$ cat src/rtl/pwl_batch_framer.sv
// pwl_batch_framer: buffers pwl_generator batches into a backpressured stream tagged with period first/last markers
//   clk, rst (async, active-low)      clock and reset
//   clear                             sync clear of FIFO, framing index, period_count, overflow
//   batch_in, valid_batch_in          generator batch stream, no backpressure
//   pwl_wave_period, valid_*          batches per wave period
//   batch_out, batch_valid,
//   batch_ready, batch_first,
//   batch_last                        registered FWFT output with handshake and period tags
//   period_count                      saturating count of periods fully delivered
//   fifo_count                        entries held, output register included
//   overflow                          sticky, a batch was dropped on a full FIFO
module pwl_batch_framer #(
    parameter int SAMPLE_WIDTH     = 16,
    parameter int BATCH_SIZE       = 16,
    parameter int PWL_PERIOD_WIDTH = 32,
    parameter int FIFO_DEPTH       = 16,
    parameter int COUNT_WIDTH      = 32
) (
    input  logic                                 clk,
    input  logic                                 rst,
    input  logic                                 clear,
    input  logic [BATCH_SIZE*SAMPLE_WIDTH-1:0]   batch_in,
    input  logic                                 valid_batch_in,
    input  logic [PWL_PERIOD_WIDTH-1:0]          pwl_wave_period,
    input  logic                                 valid_pwl_wave_period,
    output logic [BATCH_SIZE*SAMPLE_WIDTH-1:0]   batch_out,
    output logic                                 batch_valid,
    input  logic                                 batch_ready,
    output logic                                 batch_first,
    output logic                                 batch_last,
    output logic [COUNT_WIDTH-1:0]               period_count,
    output logic [$clog2(FIFO_DEPTH):0]          fifo_count,
    output logic                                 overflow
);
    localparam int BW = BATCH_SIZE * SAMPLE_WIDTH;
    localparam int AW = $clog2(FIFO_DEPTH);
    localparam int CW = AW + 1;
    localparam logic [PWL_PERIOD_WIDTH-1:0] P_ONE = 1;

    logic [BW+1:0]               mem [FIFO_DEPTH];
    logic [AW-1:0]               wr_ptr, rd_ptr;
    logic [PWL_PERIOD_WIDTH-1:0] idx, p_q, eff_p;
    logic [CW-1:0]               mem_cnt;
    logic tag_first, tag_last, xfer, full, wr_ok, load, from_mem, mem_wr;

    // The period is sampled only at idx 0, so mid-period changes wait for the next period.
    assign eff_p     = (idx == '0) ? ((pwl_wave_period == '0) ? P_ONE : pwl_wave_period) : p_q;
    assign tag_first = valid_pwl_wave_period && idx == '0;
    assign tag_last  = valid_pwl_wave_period && idx == eff_p - P_ONE;
    assign xfer      = batch_valid && batch_ready;
    assign full      = fifo_count == CW'(FIFO_DEPTH);
    assign wr_ok     = valid_batch_in && (!full || xfer);
    assign load      = !batch_valid || xfer;
    // fifo_count includes the output register; the memory holds the rest.
    assign mem_cnt   = fifo_count - CW'(batch_valid);
    assign from_mem  = load && mem_cnt != '0;
    // With an empty memory, a batch arriving as the output frees bypasses straight into it.
    assign mem_wr    = wr_ok && !(load && mem_cnt == '0);

    always_ff @(posedge clk)
        if (rst && !clear && mem_wr)
            mem[wr_ptr] <= {batch_in, tag_first, tag_last};

    always_ff @(posedge clk or negedge rst) begin
        if (!rst) begin
            idx          <= '0;
            p_q          <= '0;
            wr_ptr       <= '0;
            rd_ptr       <= '0;
            fifo_count   <= '0;
            batch_out    <= '0;
            batch_valid  <= 1'b0;
            batch_first  <= 1'b0;
            batch_last   <= 1'b0;
            period_count <= '0;
            overflow     <= 1'b0;
        end else if (clear) begin
            idx          <= '0;
            p_q          <= '0;
            wr_ptr       <= '0;
            rd_ptr       <= '0;
            fifo_count   <= '0;
            batch_out    <= '0;
            batch_valid  <= 1'b0;
            batch_first  <= 1'b0;
            batch_last   <= 1'b0;
            period_count <= '0;
            overflow     <= 1'b0;
        end else begin
            // idx advances on every arriving batch, dropped ones included, to stay aligned with the generator.
            if (valid_batch_in) begin
                if (idx == '0)
                    p_q <= eff_p;
                idx <= (!valid_pwl_wave_period || tag_last) ? '0 : idx + P_ONE;
            end
            if (valid_batch_in && !wr_ok)
                overflow <= 1'b1;
            fifo_count <= fifo_count + CW'(wr_ok) - CW'(xfer);
            if (mem_wr)
                wr_ptr <= wr_ptr + AW'(1);
            if (from_mem)
                rd_ptr <= rd_ptr + AW'(1);
            if (load) begin
                batch_valid <= from_mem || wr_ok;
                if (from_mem)
                    {batch_out, batch_first, batch_last} <= mem[rd_ptr];
                else if (wr_ok)
                    {batch_out, batch_first, batch_last} <= {batch_in, tag_first, tag_last};
            end
            if (xfer && batch_last && period_count != '1)
                period_count <= period_count + COUNT_WIDTH'(1);
        end
    end
endmodule
$ cat config.mk
export PLATFORM = ihp-sg13g2
export DESIGN_NAME = pwl_batch_framer
export DESIGN_NICKNAME = d
export VERILOG_FILES = /design/src/rtl/pwl_batch_framer.sv
export SDC_FILE = /design/constraint.sdc
export NUM_CORES = 2
export LEC_CHECK = 0
export BUFFER_PORTS_ARGS = -buffer_cell sg13g2_buf_2
export CORE_MARGIN = 22
export CORE_UTILIZATION = 30
export CTS_CLUSTER_DIAMETER = 40
export DETAILED_ROUTE_END_ITERATION = 8
export PLACE_DENSITY_LB_ADDON = 0.3
export SLEW_MARGIN = 25
export SYNTH_ARGS = -nofsm -noshare
export SYNTH_HDL_FRONTEND = slang
export SYNTH_MEMORY_MAX_BITS = 65536
export SYNTH_SLANG_ARGS = --single-unit
$ cat constraint.sdc
create_clock -name clk -period 2.4 [get_ports clk]
set_input_delay 0.36 -clock clk [delete_from_list [all_inputs] [get_ports clk]]
set_output_delay 0.36 -clock clk [all_outputs]
set_load 0.02 [all_outputs]
Word-level counts from Yosys, hierarchy flattened
Memory sizes are Yosys's and may differ from the RTL's.
Index checks and enable logic that the tools add are counted.
W data, S select, Z words.

storage, ports and cells
  memories kept = 1
  flip-flop bits (word level) = 369
  memory bits (writable) = 4,128
  input bits = 294
  output and inout port bits = 297

memories
  name  words  width  read ports  clocked after Yosys merged registers in  write ports  RTL line  RTL
  mem   16     258    1           0                                        1            40        logic [BW+1:0] mem [FIFO_DEPTH];

operators by class
  add/sub/neg operators = 8
  reductions and logical operators = 36
  equality and inequality tests = 3
  mux-type cells = 33

operators with widths
  kind                     count
  $mux W256                4
  $mux W32                 10
  $add A32 B1 Y32 const B  2
  $logic_not A32 Y1        2
  $eq A32 B32 Y1           1
  $ne A32 B32 Y1 const B   1
  $sub A32 B1 Y32 const B  1
  $mux W4                  4
  $mux W1                  14
  $reduce_bool A2 Y1       7
  $logic_and A1 B1 Y1      12
  $sub A5 B1 Y5            2
  $add A4 B1 Y4 const B    2
  $logic_not A1 Y1         6
  $add A5 B1 Y5            1
  $eq A5 B5 Y1 const B     1
  $logic_not A5 Y1         1
  $mux W5                  1
  $reduce_bool A5 Y1       1
  $logic_or A1 B1 Y1       4
  $reduce_and A2 Y1        2
  $reduce_bool A3 Y1       1

Depth between registers and ports, before layout
  depth in word-level cells = 10
  gate-level depth with buffers = 17
  gate-level depth less buffers = 10

Worst setup path after synthesis
Ideal clock, no wire load.

  path type = input port to flip-flop
  from = in pwl_wave_period[12]
  to = reg idx[1]
  stages on the path = 16
  setup slack = -42 ps
  path buffers = 6
  arrival = 2,317 ps
  data required time = 2,275 ps
  cell sequence = buf_2 or4_1 buf_1 nand2b_1 or4_1 buf_2 a21oi_2 buf_8 or3_1 mux2_2 or4_1 or4_1 nor4_2 buf_8 buf_16 nor3_1

between the ends
  cells in the longest elaborated chain, start to end = 10

ends and longest elaborated chain
  element                     RTL line  RTL
  start, declared             24        input logic [PWL_PERIOD_WIDTH-1:0] pwl_wave_period,
  $logic_not A32 Y1           47        assign eff_p = (idx == '0) ? ((pwl_wave_period == '0) ? P_ONE : pwl_wave_period) : p_q;
  $mux W32 (*) (2 in series)  47
  $sub A32 B1 Y32 (*)         49        assign tag_last = valid_pwl_wave_period && idx == eff_p - P_ONE;
  $eq A32 B32 Y1 (*)          49
  $logic_and A1 B1 Y1 (*)     49
  $logic_or A1 B1 Y1 (*)      94        idx <= (!valid_pwl_wave_period || tag_last) ? '0 : idx + P_ONE;
  $mux W32 (*)                94
  $mux W32 (*)                91        if (valid_batch_in) begin
  $mux W32 (*)                77        end else if (clear) begin
  end signal, assigned        94
  end, declared               42        logic [PWL_PERIOD_WIDTH-1:0] idx, p_q, eff_p;

Every way passes the cells marked *; elsewhere a longest branch is shown, timed or not. The select of a mux whose other input is x is not followed.
A chain may end at the register's enable or synchronous reset.

Final worst setup path
  from = in pwl_wave_period[21]
  to = mem mem[7][0] in the netlist's numbering

between the ends
  cells in the longest elaborated chain, start to end = 6

ends and longest elaborated chain
  element                     RTL line
  $logic_not A32 Y1           47
  $mux W32 (*) (2 in series)  47
  $sub A32 B1 Y32 (*)         49
  $eq A32 B32 Y1 (*)          49
  $logic_and A1 B1 Y1 (*)     49
  end, declared               40

Every way passes the cells marked *; elsewhere a longest branch is shown, timed or not.

==> impl_results.md <==
* Status: complete, but fails checks
* Failing checks: fanout limit, setup timing
* Cell taking the most area after synthesis: dfrbpq_1
* CP Depth at 16
* RSZ-0062 raised after global routing: yes
* Worst-Margin Slew at 0.474 ns
* Row count at roughly 300
* Largest family of logic cells by synthesized area: multiplexers
* Tcrit/Tclk final at 105%
* Max-fanout violation count at 7
* WL Metal4 at between 6 and 7 mm
* Metal3 WL post-DR at 387 mm
* Worst Path Buf+Inv at 6
* Internal power at ~0.24 W
* Share of cells above drive strength 1 at 17.7%
* Net Sw Frac at 19.3%
* Largest net degree at the start of global routing at 17
* Power Total at roughly 0.30 W
* Top cells by area, synth: dfrbpq_1, mux2_1, mux4_1
* Drt wl/cell at 38.1 um
* Worst setup margin at -0.113 ns
* Critical Path RT at around 2.9 ns
* Top-level port count at approximately 590
* Leakage at between 50,000 and 60,000 nW
* Netlist cell types at slightly above 40
* Metal2 wire length at 448 mm
* Multiplexer area fraction after synthesis at 32.9%
* Post-synthesis sequential area ratio at 58.3%
* Post-Syn Area at approximately 380,000 um^2
* Final hold viol count at 0
* Mean area per synthesized cell at between 20 and 30 um^2
* Total GRT Usage at under 10%
* Core area at 1,260,000 um^2
* Hpwl dp at roughly 620 mm
* Grt ovf at 0
* Synthesized instance count at 13.7k
* Critical path peak fanout at 8
* Reg2Reg Setup Slack at 0.02 ns
* Initial antenna violation count at 47
* RePlAce Congestion at ~0.46
* Synthesis Warnings at 1
* Number of remaining DRC errors at 0
* Clock root buffer: buf_16
* Slowest CP cell: dlygate4sd3_1
* Design area at between 500,000 and 600,000 um^2
* # Taps at 0
* Critical Path Sink Type: flip-flop
* FMAX at ~400 MHz
* Main synth FF type: dfrbpq_1
* Critical Path AT at 2.98 ns
* Vias at about 130k
* Clk pin slew, worst setup/hold paths at roughly 0.02 ns
* Top delay family on crit path: buffers and inverters
* FILL cells at between 70k and 80k
* Clock sinks at about 4.5k
* Worst setup path start: pwl_wave_period[21]
* Net switching component of the power at just under 0.06 W
* Worst skew pair latency at 0.62 ns
* Vias per cell at approximately 5.7
* Final WL at around 840 mm
* Iteration-0 DRC Markers at around 4.7k
* Part of the power in the clock network at between 40 and 50%
* Vias in the first global route at about 140k
* Worst R2R Path Depth at 15
* Worst Hold Path EP: mem[5][1]$_DFFE_PP_
* Rel. slew slack at around four fifths
* Flip-flop and latch count after synthesis at 4,497
* Logic gate share of total power at ~16%
* CP max stage delay at between 0.3 and 0.4 ns
* CTS max path bufs at 5
* Top cell type's share of synthesized area at 58.3%
* Tmin final at 2.51 ns
* Drt first pass iters at 6
* Power per standard cell area at about 590 nW/um^2
* # nets final at around 21k
* First-pass GRT wire length at between 1000 and 1500 mm
* Hold slack final at between 0.2 and 0.3 ns
* Pre-CTS setup slack at -0.246 ns
* Hold depth at 2
* Setup Skew at roughly 0.051 ns
* Path type of the worst setup path: in -> reg
* Hold_sp: mem[5][1]$_DFFE_PP_
* VDD IR max at ~0.018 V
* # H-tree levels at 8
* CTS tree: built
* DP Cell Count at about 19k
* Compound-Gate Fraction of Synth Area at 1.62%
* DRT antenna net count at 0
* CP Launch Type: input pin
* R2R Path Start: idx[13]$_DFFE_PN0P_
* Simple-Gate Fraction of Synth Area at between 2 and 3%
* Total CTS buffers at 1,426
* XOR/XNOR Fraction of Synth Area at less than 1%
* Number of port buffers at 590
* FF-to-FF End: mem[7][0]$_DFFE_PP_
* Final setup viols at 48
* Starting Density at a little under a third
* Post-DP Area at around 430,000 um^2
* Most frequent cells after synthesis: dfrbpq_1, mux2_1, mux4_1
* Max Cap Viol at 0
* HP Class: reg -> reg
* Fin. max-slew vios at 0
* Critical path cell sequence: dlygate4sd3_1 > dlygate4sd3_1 > buf_2 > nor2_1 > nand3_1 > or4_1 > a21o_2 > nand4_1 > buf_2 > mux2_2 > a22oi_1 > nand4_1 > nor4_2 > buf_8 > buf_2 > mux2_2
* Syn-to-layout area delta at 36.7%
* Die area at 1,360,000 um^2
* Die height at around 1.2 mm
* Non-filler cells, final at about 22k
* CP most frequent cell: buf_2
* Sequential power share at a little under two fifths
* Die Wd at approximately 1.2 mm
* Most numerous cell in the Yosys netlist: dfrbpq_1
-- layout make-up --
type | count | area, um^2 | share of cell area, %
flip-flops and latches | 4497 | 220000 | 42.7
multi-input cells | 7497 | 143000 | 27.7
clock buffers | 1748 | 76700 | 14.9
repair buffers | 3600 | 42000 | 8.13
tie cells | 4128 | 30000 | 5.80
clock inverters | 572 | 3930 | 0.761
inverters | 46 | 250 | 0.0485
diodes | 14 | 76.2 | 0.0148
-- layer usage --
layer | up-vias | track usage [%] | part of all wire (%)
Metal1 | 67000 | - | -
Metal2 | 58700 | 18.3 | 53
Metal3 | 869 | 13.3 | 46
Metal4 | 56 | 0.0474 | 0.82
Metal5 | - | 0 | 0.047
-- worst max-delay path by stage --
stage / slack [ns] / end
finish: -0.11 / mem[7][0]$_DFFE_PP_
detailed placement: -0.25 / mem[5][0]$_DFFE_PP_
global route: -0.17 / mem[5][0]$_DFFE_PP_
floorplan: 0.004 / idx[1]$_DFFE_PN0P_
global placement: -0.29 / batch_last$_DFFE_PN0P_
CTS: 0.001 / mem[5][0]$_DFFE_PP_
-- cell usage in the layout, fill, tap and decap left out, drive strengths merged, types with 58 or more instances in the layout --
| cell type | count |
|---|---|
| a21oi | 328 |
| buf | 4943 |
| dfrbpq | 4497 |
| dlygate4sd3 | 405 |
| inv | 618 |
| mux2 | 4141 |
| mux4 | 1290 |
| nand2 | 385 |
| nor2 | 350 |
| nor2b | 273 |
| nor3 | 79 |
| o21ai | 312 |
| tiehi | 4128 |
| xnor2 | 58 |
-- power groups by stage --
stage	Clock (W)	Combinational, W	Sequential, W
5_1_grt	0.144	0.0512	0.116
6_report	0.140	0.0478	0.115
4_1_cts	0.140	0.0486	0.115
2_1_floorplan	0	0.0344	0.116
3_3_place_gp	0	0.0479	0.116
3_5_place_dp	0	0.0479	0.116
-- logic make-up after synthesis --
| kind of cell | count (synthesis) |
|---|---|
| xor gates and xnor gates | 97 |
| other | 1 |
| AOI/OAI and AO/OA | 664 |
| muxes | 5431 |
| and+or+nand+nor | 1305 |
| buffers and inverters | 1677 |
| DFF | 4497 |
-- what timing repair did --
| item | CTS | global route |
|---|---|---|
| endpoints found under the hold margin | 3527 | 64 |
| gates resized for setup | 12 | 76 |
| pin swaps | 21 | 50 |
| setup buffers | 15 | 8 |
| hold buffers | 375 | 30 |
| setup endpoints to repair | 50 | 211 |
-- sequential cells by signal (all words and copies together) (netlist names), 4 cells and up --
name	count
mem	4128
batch_out	256
idx	32
p_q	32
period_count	32
fifo_count	5
rd_ptr	4
wr_ptr	4
-- tightest hold or removal path: stages (launching register included) --
cell and delay [ns]:
dfrbpq_1 0.17, nand2_1 0.04, o21ai_1 0.04
-- per-stage QoR --
| step | util (%) | setup TNS, ns |
|---|---|---|
| 2_1_floorplan | - | 0 |
| 3_3_place_gp | 34.1 | -12.48 |
| 3_5_place_dp | 34.1 | -12.76 |
| 4_1_cts | 41.1 | 0 |
| 5_1_grt | 41.1 | -6.75 |
| 6_report | 41.1 | -3.95 |
(Power assumes the default switching activity.)
